--- config.mk ---
export PLATFORM = asap7
export DESIGN_NAME = sorted_frame_stats
export DESIGN_NICKNAME = d
export VERILOG_FILES = /design/src/rtl/sorted_frame_stats.sv
export SDC_FILE = /design/constraint.sdc
export NUM_CORES = 1
export LEC_CHECK = 0
export BUFFER_PORTS_ARGS = -buffer_cell BUFx2_ASAP7_75t_R
export CELL_PAD_IN_SITES_DETAIL_PLACEMENT = 1
export CELL_PAD_IN_SITES_GLOBAL_PLACEMENT = 1
export CORE_ASPECT_RATIO = 1.5
export CORE_MARGIN = 0.75
export CORE_UTILIZATION = 35
export CORNER = TC
export CTS_CLUSTER_SIZE = 16
export DETAILED_ROUTE_END_ITERATION = 10
export GPL_TIMING_DRIVEN = 0
export PLACE_DENSITY_LB_ADDON = 0.1
export RECOVER_POWER = 25
export SYNTH_ARGS = -nofsm -noshare
export SYNTH_HDL_FRONTEND = slang
export SYNTH_SLANG_ARGS = --single-unit
--- constraint.sdc ---
# times in ps, capacitances in fF
create_clock -name clk -period 600 [get_ports clk]
set_input_delay 30 -clock clk [delete_from_list [all_inputs] [get_ports clk]]
set_output_delay 30 -clock clk [all_outputs]
set_load 2 [all_outputs]
--- src/rtl/sorted_frame_stats.sv ---
// Frame statistics for the sorter's serial output stream.
// Collects COUNT words, reports min/max/median/sum and an order flag.
module sorted_frame_stats #(
    parameter int WIDTH = 32,
    parameter int COUNT = 8,
    parameter int SUMW  = WIDTH + $clog2(COUNT)
) (
    input  logic             clk,
    input  logic             reset,
    input  logic             in_valid,
    input  logic [WIDTH-1:0] in_data,
    output logic             in_ready,
    output logic             out_valid,
    input  logic             out_ready,
    output logic [WIDTH-1:0] out_min,
    output logic [WIDTH-1:0] out_max,
    output logic [WIDTH-1:0] out_median,
    output logic [SUMW-1:0]  out_sum,
    output logic             out_order_ok,
    output logic [7:0]       frame_cnt
);

    localparam int IW = $clog2(COUNT);
    localparam logic [IW-1:0] LAST   = IW'(COUNT - 1);
    localparam logic [IW-1:0] MED_HI = IW'(COUNT / 2);
    localparam logic [IW-1:0] MED_LO = IW'(COUNT / 2 - 1);
    localparam bit ODD = (COUNT % 2) == 1;

    typedef enum logic {
        COLLECT,
        REPORT
    } state_t;

    state_t state, state_nx;

    logic [IW-1:0]    index;
    logic [WIDTH-1:0] prev;
    logic [WIDTH-1:0] min_r;
    logic [SUMW-1:0]  sum_acc;
    logic [WIDTH:0]   med_acc;
    logic             order_acc;

    logic             accept;
    logic             consume;
    logic             first;
    logic             last;
    logic [SUMW-1:0]  sum_nx;
    logic [WIDTH:0]   med_nx;
    logic             order_nx;
    logic [WIDTH-1:0] med_out;

    assign in_ready  = (state == COLLECT);
    assign out_valid = (state == REPORT);
    assign accept    = in_valid && in_ready;
    assign consume   = out_valid && out_ready;
    assign first     = (index == '0);
    assign last      = (index == LAST);

    always_ff @(posedge clk or negedge reset) begin
        if (!reset) begin
            state <= COLLECT;
        end else begin
            state <= state_nx;
        end
    end

    always_comb begin
        state_nx = state;
        unique case (state)
            COLLECT: if (accept && last) state_nx = REPORT;
            REPORT:  if (consume) state_nx = COLLECT;
            default: state_nx = COLLECT;
        endcase
    end

    // Next accumulator values; the last beat's result feeds the outputs
    // directly so a median half landing on the final word is included.
    always_comb begin
        sum_nx   = first ? SUMW'(in_data) : sum_acc + SUMW'(in_data);
        order_nx = first ? 1'b1 : (order_acc && !(in_data < prev));
        med_nx   = med_acc;
        if (ODD) begin
            if (index == MED_HI) med_nx = {1'b0, in_data};
        end else begin
            if (index == MED_LO) begin
                med_nx = {1'b0, in_data};
            end else if (index == MED_HI) begin
                med_nx = med_acc + {1'b0, in_data};
            end
        end
    end

    assign med_out = ODD ? med_nx[WIDTH-1:0] : med_nx[WIDTH:1];

    always_ff @(posedge clk or negedge reset) begin
        if (!reset) begin
            index        <= '0;
            prev         <= '0;
            min_r        <= '0;
            sum_acc      <= '0;
            med_acc      <= '0;
            order_acc    <= 1'b1;
            out_min      <= '0;
            out_max      <= '0;
            out_median   <= '0;
            out_sum      <= '0;
            out_order_ok <= 1'b1;
            frame_cnt    <= '0;
        end else begin
            if (accept) begin
                index     <= last ? '0 : index + 1'b1;
                prev      <= in_data;
                sum_acc   <= sum_nx;
                med_acc   <= med_nx;
                order_acc <= order_nx;
                if (first) min_r <= in_data;
                if (last) begin
                    out_min      <= min_r;
                    out_max      <= in_data;
                    out_median   <= med_out;
                    out_sum      <= sum_nx;
                    out_order_ok <= order_nx;
                end
            end
            if (consume) frame_cnt <= frame_cnt + 8'd1;
        end
    end

endmodule
=== Yosys cells after proc, flatten, opt, wreduce, memory -nomap -nowiden ===
Index checks and enable logic that the tools add are counted.

* Add/sub/neg operators: 4
* Multipliers: 0
* Div/mod/pow operators: 0
* Order comparisons: 1
* Equality and inequality tests: 3
* Shift-type cells: 0
* Multiplexer cells: 8
* Bitwise operators: 1
* Reductions and logical operators: 10

{| class="wikitable"
|+ Operators with widths
! operator !! count
|-
| $mux W33 || 2
|-
| $add A35 B32 Y35 || 1
|-
| $mux W35 || 1
|-
| $add A33 B32 Y33 || 1
|-
| $lt A32 B32 Y1 || 1
|-
| $add A8 B1 Y8 const B || 1
|-
| $eq A3 B3 Y1 const B || 2
|-
| $reduce_and A2 Y1 || 3
|-
| $logic_and A1 B1 Y1 || 4
|-
| $add A3 B1 Y3 const B || 1
|-
| $eq A3 B2 Y1 const B || 1
|-
| $logic_not A3 Y1 || 1
|-
| $mux W1 || 3
|-
| $mux W3 || 1
|-
| $pmux W1 S2 || 1
|-
| $reduce_bool A2 Y1 || 1
|-
| $logic_not A1 Y1 || 1
|-
| $not A1 Y1 || 1
|}

* Register bits after elaboration: 277
* Bits in latches: 0
* Memory bits (writable): 0
* Bits in read-only memories: 0
* Input bits: 36
* Output and inout bits: 142
* Word-level logic and storage cells: 41
* Memories: 0

=== Longest topological paths before layout ===
Gate-level depths: netlist of the first run.

* Depth in word-level cells: 5
* Gate-level depth with buffers: 15
* Gate-level depth less buffers: 15

=== Worst setup path before layout of the first run ===
Ideal clock, no wire load.

* Path type: reg2reg
* Start point: reg med_acc[0]
* End point: reg med_acc[19]
* Library setup time: 19.1 ps
* Arrival: 467.2 ps
* Data required time: 580.9 ps
* Slack: 113.7 ps
* Stages on the path, launching flop included: 16
* Buffers on the path: 0
* Period minus slack after synthesis: 486.3 ps
* Path through: DFFASRHQNx1 -> INVx1 -> AND2x2 -> FAx1 -> INVx2 -> FAx1 -> INVx1 -> MAJx2 -> MAJx2 -> AO21x2 -> AOI211x1 -> NOR2x1 -> AOI21x1 -> XNOR2x2 -> AND3x1 -> OA31x2

* Longest elaborated chain between the ends: 3

{| class="wikitable"
|+ RTL lines
! what !! line !! RTL
|-
| start, declared || 40 || <nowiki>logic [WIDTH:0] med_acc;</nowiki>
|-
| start signal, assigned || 114 || <nowiki>med_acc <= med_nx;</nowiki>
|-
| $add A33 B32 Y33 || 88 || <nowiki>med_nx = med_acc + {1'b0, in_data};</nowiki>
|-
| $mux W33 || 87 || <nowiki>end else if (index == MED_HI) begin</nowiki>
|-
| $mux W33 || 85 || <nowiki>if (index == MED_LO) begin</nowiki>
|}

Every way passes these cells. The select of a mux whose other input is x is not followed.
A chain may end at the register's enable or synchronous reset.

=== Final worst setup path of the first run ===
Same ends and word-level chain as after synthesis.

==> results of run 1 <==
through the flow:
stage	cells	TNS (ps)	total power, uW	hold slack, ps	utilization
final	2838	0	3940	4.84	0.401
after global routing	2838	0	4080	2.56	0.401
after CTS	2838	0	3960	0.802	0.402
after detailed placement	2798	0	3520	36.9	0.392
after global placement	2795	-1128	3500	56.8	0.390
after floorplan	2375	0	3020	3.33	-
worst max-delay path, stage by stage, from the launching register on:
cell         delay (ps)
DFFASRHQNx1          68
INVx1                16
AND2x2               25
FAx1                 25
INVx2                19
FAx1                 33
INVx1                30
MAJx2                38
MAJx2                38
AO21x2               40
AOI211x1             40
NOR2x1               37
AOI21x1              28
XNOR2x2              31
AND3x1               32
OA31x2               30
cell type report:
type,instances,share of cell area
clock buffers,21,0.0197
flip-flops and latches,277,0.328
well taps,256,0.0233
plain buffers,132,0.0315
multi-input cells,1428,0.479
clock inverters,1,0.00100
tie cells,277,0.0379
inverters,261,0.0359
repair buffers,185,0.0434
how the worst max path moves through the flow:
stage                                end  cells after the start
after floorplan              med_acc[19]                     15
after global placement      out_order_ok                      1
after detailed placement  out_median[18]                     15
after CTS                    med_acc[19]                     15
after global routing         med_acc[19]                     15
final                        med_acc[19]                     15
metal layers:
metal	share of wire	GRT usage
M2	0.36	0.256
M3	0.54	0.278
M4	0.062	0.0182
M5	0.033	0.0270
M6	0	0
M7	0.00055	0.000623
registers in the layout, summed over array words and instances, names as in the netlist, 3 cells and up:
signal / cells
out_max: 32
med_acc: 33
min_r: 32
out_min: 32
out_median: 32
index: 3
sum_acc: 35
frame_cnt: 8
prev: 32
out_sum: 35
synthesized netlist by cell type (all sizes together), types with 5 or more instances:
library cell	count	area [sq um]
OA21	153	15.6
AO222	10	1.75
INV	261	11.5
BUF	132	10.1
OA31	6	1.31
AND3	61	5.47
AND4	13	1.33
DFFASRHQN	277	105
AOI221	8	1.63
AOI22	12	1.75
AO32	27	3.15
AND2	178	15.6
OR4	18	1.84
OAI21	51	5.95
NOR2	74	6.47
AO22	16	2.10
OR3	64	5.60
MAJ	44	5.77
OA211	52	6.07
AO221	23	3.35
NAND3	7	1.12
XNOR2	125	20.1
AO21	207	18.2
OR2	25	2.19
NAND2	172	15.1
AOI21	34	3.97
OA22	5	0.729
XOR2	22	3.53
cells by family (layout without fill, tap and decap cells):
group           after synthesis  in the layout  synth area share
compound gates              613            613             0.240
xor+xnor                    147            147            0.0846
fa+ha+maj                    47             47            0.0228
buf+inv                     393            600            0.0770
flops                       277            277             0.375
other cells                   1            277          0.000156
simple gates                621            621             0.200
power groups by stage:
stage / clock, uW / sequential [uW] / combinational (uW)
finish: 427 / 1120 / 2400
global route: 453 / 1140 / 2500
CTS: 436 / 1120 / 2400
detailed placement: 0 / 1130 / 2390
global placement: 0 / 1130 / 2370
floorplan: 0 / 1100 / 1920
cells in the final DEF, fill, tap and decap left out, types with 51 or more instances in the layout:
cell / count
XNOR2x2: 119
INVx1: 257
NOR2x1: 74
TIEHIx1: 277
NAND2x1: 171
OA21x2: 153
AND3x1: 59
OA211x2: 52
AND2x2: 178
OR3x1: 64
DFFASRHQNx1: 277
AO21x1: 202
OAI21x1: 51
BUFx2: 301
==> reports/metrics.cfg, run 1 <==
[run_status]
outcome = finished with violations
violations = max-slew violations

[global_routing]
grt_pass1_vias = 20200
overflow = 0
grt_max_degree = 84
track_usage = 0.121
grt_pass1_wl_mm = 13.0

[sta]
setup_viol = 0
drv_slew = 135
rsz0062_at_grt = no
clock.fmax_mhz = 1790
finalCritPeriodShare = 0.931
skew_ps = 9.81
period_minus_slack_ps = 559
fin_ws_ps = 41.4
finalHoldViolCount = 0
tightest_slew_ps = 426
relSlewSlack = -0.332

[clock_tree]
postCtsHoldBufs = 18
htreeDepth = 1
cts_root_buffer = BUFx8
cts_tree = done
post_cts.repair.setup_buffers = 0
insertion_delay_ps = 94
cts_sinks = 277
cts-buffers-inserted = 21
clock_path_buffers = 3
path_clk_slew_ps = 14

[logic_synthesis]
ys_async_sr_fraction = 1.00
postSynthCellCount = 2099
ys_ff_latch = 277
avgSynthCellArea_sq_um = 0.133
yosysUniqueCellTypes = 46
syn-cell-area_sq_um = 280
synth_top_flop_cell = DFFASRHQNx1
synth-seq-area-share = 0.375
yosysWarnings = 1

[placed_design]
place_congestion = 0.602
dpl_cell_area_sq_um = 313
dp_slack_ps = 52.9
portBuffers = 164
dpl.hpwl_mm = 7.02

[critical_path]
r2r_cells = 15
r2r_slack_ps = 41
crit_path_max_fanout = 6
cp-start-kind = flip-flop
worstSetupEndpointType = flip-flop
r2r-end = med_acc[19]
cp.required_ps = 670
r2r_start = med_acc[0]
critPathArrivalTime_ps = 629
worstSetupPathType = reg -> reg
crit_start = med_acc[0]

[detailed_routing]
wl_m4_microns = 569
dr.pass1.iters = 4
remaining_drc_errors = 0
vias = 21800
initialDrtViolationCount = 391
m3_length_mm = 4.92
wl_per_cell_microns = 3.21
postRouteWirelength_mm = 9.11
viasPerCell = 7.67
ant_nets = 0
wl_m2_mm = 3.32

[power]
leakage_uw = 0.219
p_int_uw = 2330
p_switching_uw = 1620
combPwrFrac = 0.608
p_sw_frac = 0.410
vdd_drop_max_mv = 3.23
p_seq_frac = 0.284
clkPwrFrac = 0.108
powerDensity_nw_per_um2 = 12300

[layout]
antenna_cells = 0
register_area_sq_um = 105
final_cell_area_sq_um = 320
area_growth_syn_to_layout_pct = 14.3
finish.net_count = 2622
n_fill_cell = 5049
multi_input_area_sq_um = 153
drive_above_1_share = 0.376

[die]
die_h_microns = 36.1
pin_count = 178
fp.coreArea_sq_um = 797
fp.dieW_microns = 24.6
initial_utilization = 0.351
die_area_sq_um = 888
num_rows = 128

[min_path]
hp-start = in_data[29]
hp-class = in -> reg
hold_depth = 4
whs_endpoint = prev[29]

[run]
maxCapViolCount = 0

Note: power is estimated with default switching activity, not from simulation.
==> run 2, diff against run 1 <==
- HOLD_SLACK_MARGIN: default -> 8.0
- REMOVE_ABC_BUFFERS: default -> 1
==> reports/metrics.cfg, run 2 (synthesis gave the netlist of run 1 again) <==
[run_status]
outcome = finished with violations
violations = max-slew violations

[detailed_routing]
dr.pass1.iters = 4  ; unchanged
vias = 20600  ; -5.5%
initialDrtViolationCount = 395  ; +1.0%
postRouteWirelength_mm = 7.52  ; -17%
viasPerCell = 7.32  ; -4.5%
wl_per_cell_microns = 2.68  ; -17%
wl_m2_mm = 2.83  ; -15%
remaining_drc_errors = 0  ; unchanged
ant_nets = 0  ; unchanged
wl_m4_microns = 289  ; -49%
m3_length_mm = 4.27  ; -13%

[critical_path]
cp-start-kind = flip-flop
worstSetupPathType = reg -> reg
critPathArrivalTime_ps = 626  ; -3 ps
cp.required_ps = 669  ; about the same
worstSetupEndpointType = flip-flop
crit_path_max_fanout = 24  ; +18
path_cells = BUFx2, NAND2x2, BUFx10, BUFx6f, BUFx6f, OR3x1, OR2x2, BUFx12, BUFx16f, BUFx12, NAND2x1, OA31x2
slowest_stage = OR2x2
slowest_delay_ps = 68  ; about the same

[clock_tree]
clock_path_buffers = 3  ; unchanged
cts_tree = done
htreeDepth = 1  ; unchanged
cts-buffers-inserted = 21  ; unchanged
cts_root_buffer = BUFx8
cts_sinks = 277  ; unchanged
insertion_delay_ps = 93  ; about the same
path_clk_slew_ps = 14  ; about the same

[layout]
n_fill_cell = 4907  ; -2.8%
finish.net_count = 2593  ; -1.1%
final_cell_mix = 277 x DFFASRHQNx1, 277 x TIEHIx1, 257 x INVx1, 251 x BUFx2, 202 x AO21x1
antenna_cells = 0  ; unchanged
area_growth_syn_to_layout_pct = 15.5
drive_above_1_share = 0.370  ; -0.00606
reg.largest.list = out_sum (35), sum_acc (35), med_acc (33)

[run]
maxCapViolCount = 0  ; unchanged

[sta]
rsz0062_at_grt = no
hold_slack_ps = 13.9  ; +9.05 ps
period_minus_slack_ps = 557  ; -1.56 ps
tightest_slew_ps = 359  ; -66.6 ps
finalHoldViolCount = 0  ; unchanged
fin_ws_ps = 42.9  ; +1.56 ps
setup_viol = 0  ; unchanged
relSlewSlack = -0.123  ; +0.208
finalCritPeriodShare = 0.928  ; -0.00260
drv_slew = 39  ; -71%
skew_ps = 10.2  ; +0.371 ps
clock.fmax_mhz = 1800  ; +0.28%

[placed_design]
place_congestion = 0.571  ; -5.2%
portBuffers = 177  ; +7.9%
dp_slack_ps = -118  ; -171 ps
dpl.hpwl_mm = 5.49  ; -22%

[power]
leakage_uw = 0.229  ; +4.6%
vdd_drop_max_mv = 2.56  ; -21%
powerDensity_nw_per_um2 = 12100  ; -2.0%

[die]
initial_utilization = 0.351  ; unchanged
die_area_sq_um = 888  ; unchanged
pin_count = 178  ; unchanged
fp.dieW_microns = 24.6  ; unchanged
num_rows = 128  ; unchanged
fp.coreArea_sq_um = 797  ; unchanged
die_h_microns = 36.1  ; unchanged

[global_routing]
grt_pass1_vias = 20100  ; -0.65%
grt_pass1_wl_mm = 11.4  ; -12%
track_usage = 0.100  ; -0.0203
overflow = 0  ; unchanged
grt_max_degree = 75  ; -11%

[min_path]
hp-class = in -> reg

## run 2: report_power, final
group,switching (uW),internal (uW)
sequential,208,915
combinational,1130,1220
clock,203,229
total,1540,2360
## run 2: cell type report
cell class	instances	area, sq um	share of cell area
flip-flops and latches	277	105	0.325
repair buffers	288	26.9	0.0832
clock buffers	22	6.47	0.0200
tie cells	277	12.1	0.0375
clock inverters	1	0.350	0.00108
multi-input cells	1428	153	0.474
well taps	256	7.46	0.0231
inverters	261	11.5	0.0355
## run 2: repair_timing
item,4_1_cts,5_1_grt
resized for setup,2,0
hold buffers,71,0
hold endpoints to repair,227,0
setup endpoints to repair,85,5
setup buffers,2,1
## run 2: path summary, 6_finish.rpt
check	start	end	cells after the start	slack (ps)
worst max-delay path	out_valid	out_median[18]	12	43
worst min-delay path	in_data[11]	prev[11]	3	14
worst max register to register	out_valid	out_median[18]	12	43
worst min register to register	out_order_ok	out_order_ok	1	56
max in group asynchronous	reset	out_min[12]	8	177
min in group asynchronous	reset	out_max[31]	5	34
## run 2: through the flow
step / util / power (uW) / instance area, sq um / std cells / TNS [ps]
3_5_place_dp: 0.390 / 3470 / 311 / 2711 / -4629
3_3_place_gp: 0.379 / 3440 / 302 / 2676 / -106389
5_1_grt: 0.405 / 4070 / 323 / 2810 / 0
2_1_floorplan: - / 2990 / 282 / 2243 / -46551
6_report: 0.405 / 3900 / 323 / 2810 / 0
4_1_cts: 0.406 / 3930 / 323 / 2807 / 0
## run 2: per-layer routing
metal  share of wire  up-vias  global-route usage
M7                 0        -                   0
M6                 0        0                   0
M5             0.019        0              0.0153
M4             0.038      138              0.0115
M3              0.57      646               0.245
M2              0.38    12200               0.208
M1                 -     7647                   -
## run 2: critical path: cells and delay by family (launching register included)
| kind | cells | cell delay [ps] |
|---|---|---|
| AOI/OAI and AO/OA | 1 | 29 |
| buffers and inverters | 7 | 241 |
| DFF | 1 | 53 |
| and+or+nand+nor | 4 | 173 |
==> run 3, diff against run 2 <==
- CORE_MARGIN: 0.75 -> 1.5
==> reports/metrics.cfg, run 3 (synthesis gave the netlist of run 1 again) <==
[layout]
final_cell_mix = 277 x DFFASRHQNx1, 277 x TIEHIx1, 257 x INVx1, 251 x BUFx2, 202 x AO21x1
area_growth_syn_to_layout_pct = 15.2
antenna_cells = 0  ; unchanged
utilization = 0.407  ; +0.00212
n_fill_cell = 4944  ; +0.75%
drive_above_1_share = 0.369  ; -0.000639
reg.largest.list = out_sum (35), sum_acc (35), med_acc (33)
finish.net_count = 2593  ; unchanged
fin_cells = 2807  ; -0.11%

[min_path]
hp-class = in -> reg
hp-start = in_data[30]

[power]
powerDensity_nw_per_um2 = 12100  ; +0.26%
leakage_uw = 0.228  ; -0.48%
vdd_drop_max_mv = 2.43  ; -5.2%

[detailed_routing]
m3_length_mm = 4.37  ; +2.6%
viasPerCell = 7.35  ; +0.40%
wl_m4_microns = 348  ; +20%
ant_nets = 0  ; unchanged
initialDrtViolationCount = 382  ; -3.3%
remaining_drc_errors = 0  ; unchanged
postRouteWirelength_mm = 7.65  ; +1.7%
wl_m2_mm = 2.77  ; -1.9%
dr.pass1.iters = 4  ; unchanged
vias = 20600  ; +0.29%
wl_per_cell_microns = 2.72  ; +1.8%

[sta]
tightest_slew_ps = 398  ; +38.1 ps
clock.fmax_mhz = 1790  ; about the same
finalCritPeriodShare = 0.929  ; about the same
setup_viol = 0  ; unchanged
rsz0062_at_grt = no
relSlewSlack = -0.242  ; -0.119
drv_slew = 182  ; +370%
skew_ps = 10.1  ; -0.0680 ps
period_minus_slack_ps = 557  ; +0.0995 ps
finalHoldViolCount = 0  ; unchanged

[critical_path]
slowest_stage = NOR2x1
worst_path_most_repeated_cell = BUFx10
r2r_slack_ps = 43  ; about the same
critPathArrivalTime_ps = 626  ; about the same
crit_path_max_fanout = 18  ; -25%
cp-start-kind = flip-flop
r2r-end = out_min[14]
slowest_delay_ps = 69  ; about the same
worstSetupEndpointType = flip-flop
worstSetupPathType = reg -> reg
path_cells = BUFx6f, NAND2x2, BUFx6f, BUFx10, OR3x1, NOR2x1, BUFx10, BUFx10, BUFx6f, BUFx10, NAND2x1, OA21x2
r2r_cells = 12  ; unchanged
cp.required_ps = 669  ; about the same
crit_start = out_valid
r2r_start = out_valid
critPathCapture = out_min[14]

[global_routing]
grt_pass1_vias = 19700  ; -1.9%
track_usage = 0.0915  ; -0.00901
grt_pass1_wl_mm = 11.4  ; +0.39%
grt_max_degree = 82  ; +9.3%
overflow = 0  ; unchanged

[clock_tree]
path_clk_slew_ps = 15  ; about the same
cts-buffers-inserted = 21  ; unchanged
cts_tree = done
htreeDepth = 1  ; unchanged
insertion_delay_ps = 94  ; about the same
cts_sinks = 277  ; unchanged
cts_root_buffer = BUFx8
clock_path_buffers = 3  ; unchanged

[die]
pin_count = 178  ; unchanged
fp.dieW_microns = 26.1  ; +6.1%
num_rows = 127  ; -0.78%
die_h_microns = 37.6  ; +4.2%
fp.coreArea_sq_um = 791  ; -0.78%
die_area_sq_um = 981  ; +11%
initial_utilization = 0.354  ; +0.00276

[run_status]
violations = max-slew violations
outcome = finished with violations

[placed_design]
placed_cells = 2708  ; -0.11%
portBuffers = 177  ; unchanged
dpl.hpwl_mm = 5.58  ; +1.7%
place_congestion = 0.568  ; -0.65%

[run]
maxCapViolCount = 0  ; unchanged

[run 3: per-layer routing]
layer / GRT usage / vias up / share of wire
M7: 0 / - / 0
M1: - / 7644 / -
M6: 0 / 0 / 0
M3: 0.222 / 722 / 0.57
M4: 0.0134 / 148 / 0.046
M2: 0.186 / 12100 / 0.36
M5: 0.0145 / 0 / 0.020
[run 3: worst min-delay path by stage]
stage          slack (ps)  depth (start not counted)     endpoint
6_report               13                          3    min_r[30]
5_1_grt                 8                          3    min_r[18]
4_1_cts                 8                          5  out_sum[31]
3_5_place_dp           47                          1  out_sum[31]
3_3_place_gp           56                          1  sum_acc[34]
2_1_floorplan           3                          0    order_acc
[run 3: area by class of cell]
type / count / area, sq um / share of cell area
tie cells: 277 / 12.1 / 0.0376
clock buffers: 21 / 6.30 / 0.0196
inverters: 261 / 11.5 / 0.0356
clock inverters: 1 / 0.321 / 0.000996
repair buffers: 288 / 26.3 / 0.0817
well taps: 254 / 7.41 / 0.0230
multi-input cells: 1428 / 153 / 0.475
flip-flops and latches: 277 / 105 / 0.326
[run 3: through the flow]
stage | hold WS [ps] | area (sq um) | TNS, ps | total power, uW | setup WS, ps
after global routing | 8.46 | 322 | 0 | 4060 | 23.3
after floorplan | 3.33 | 282 | -46551 | 2990 | -414
final | 12.9 | 322 | 0 | 3900 | 42.8
after global placement | 56.2 | 302 | -111581 | 3440 | -826
after CTS | 8.27 | 323 | 0 | 3930 | 48.4
after detailed placement | 47.2 | 311 | -2808 | 3480 | -69.1
[run 3: report_power, final]
group | internal (uW) | switching, uW
sequential | 915 | 209
clock | 224 | 206
combinational | 1220 | 1130
total | 2360 | 1540
[run 3: repair_timing]
action,in CTS,in global routing
setup endpoints to repair,60,0
hold buffers,71,1
setup buffers,3,0
endpoints found under the hold margin,195,4
[run 3: critical path: cells and delay by family (launching register included)]
kind | cells | cell delay (ps)
buf+inv | 7 | 234
flops | 1 | 64
compound gates | 1 | 23
simple gates | 4 | 172
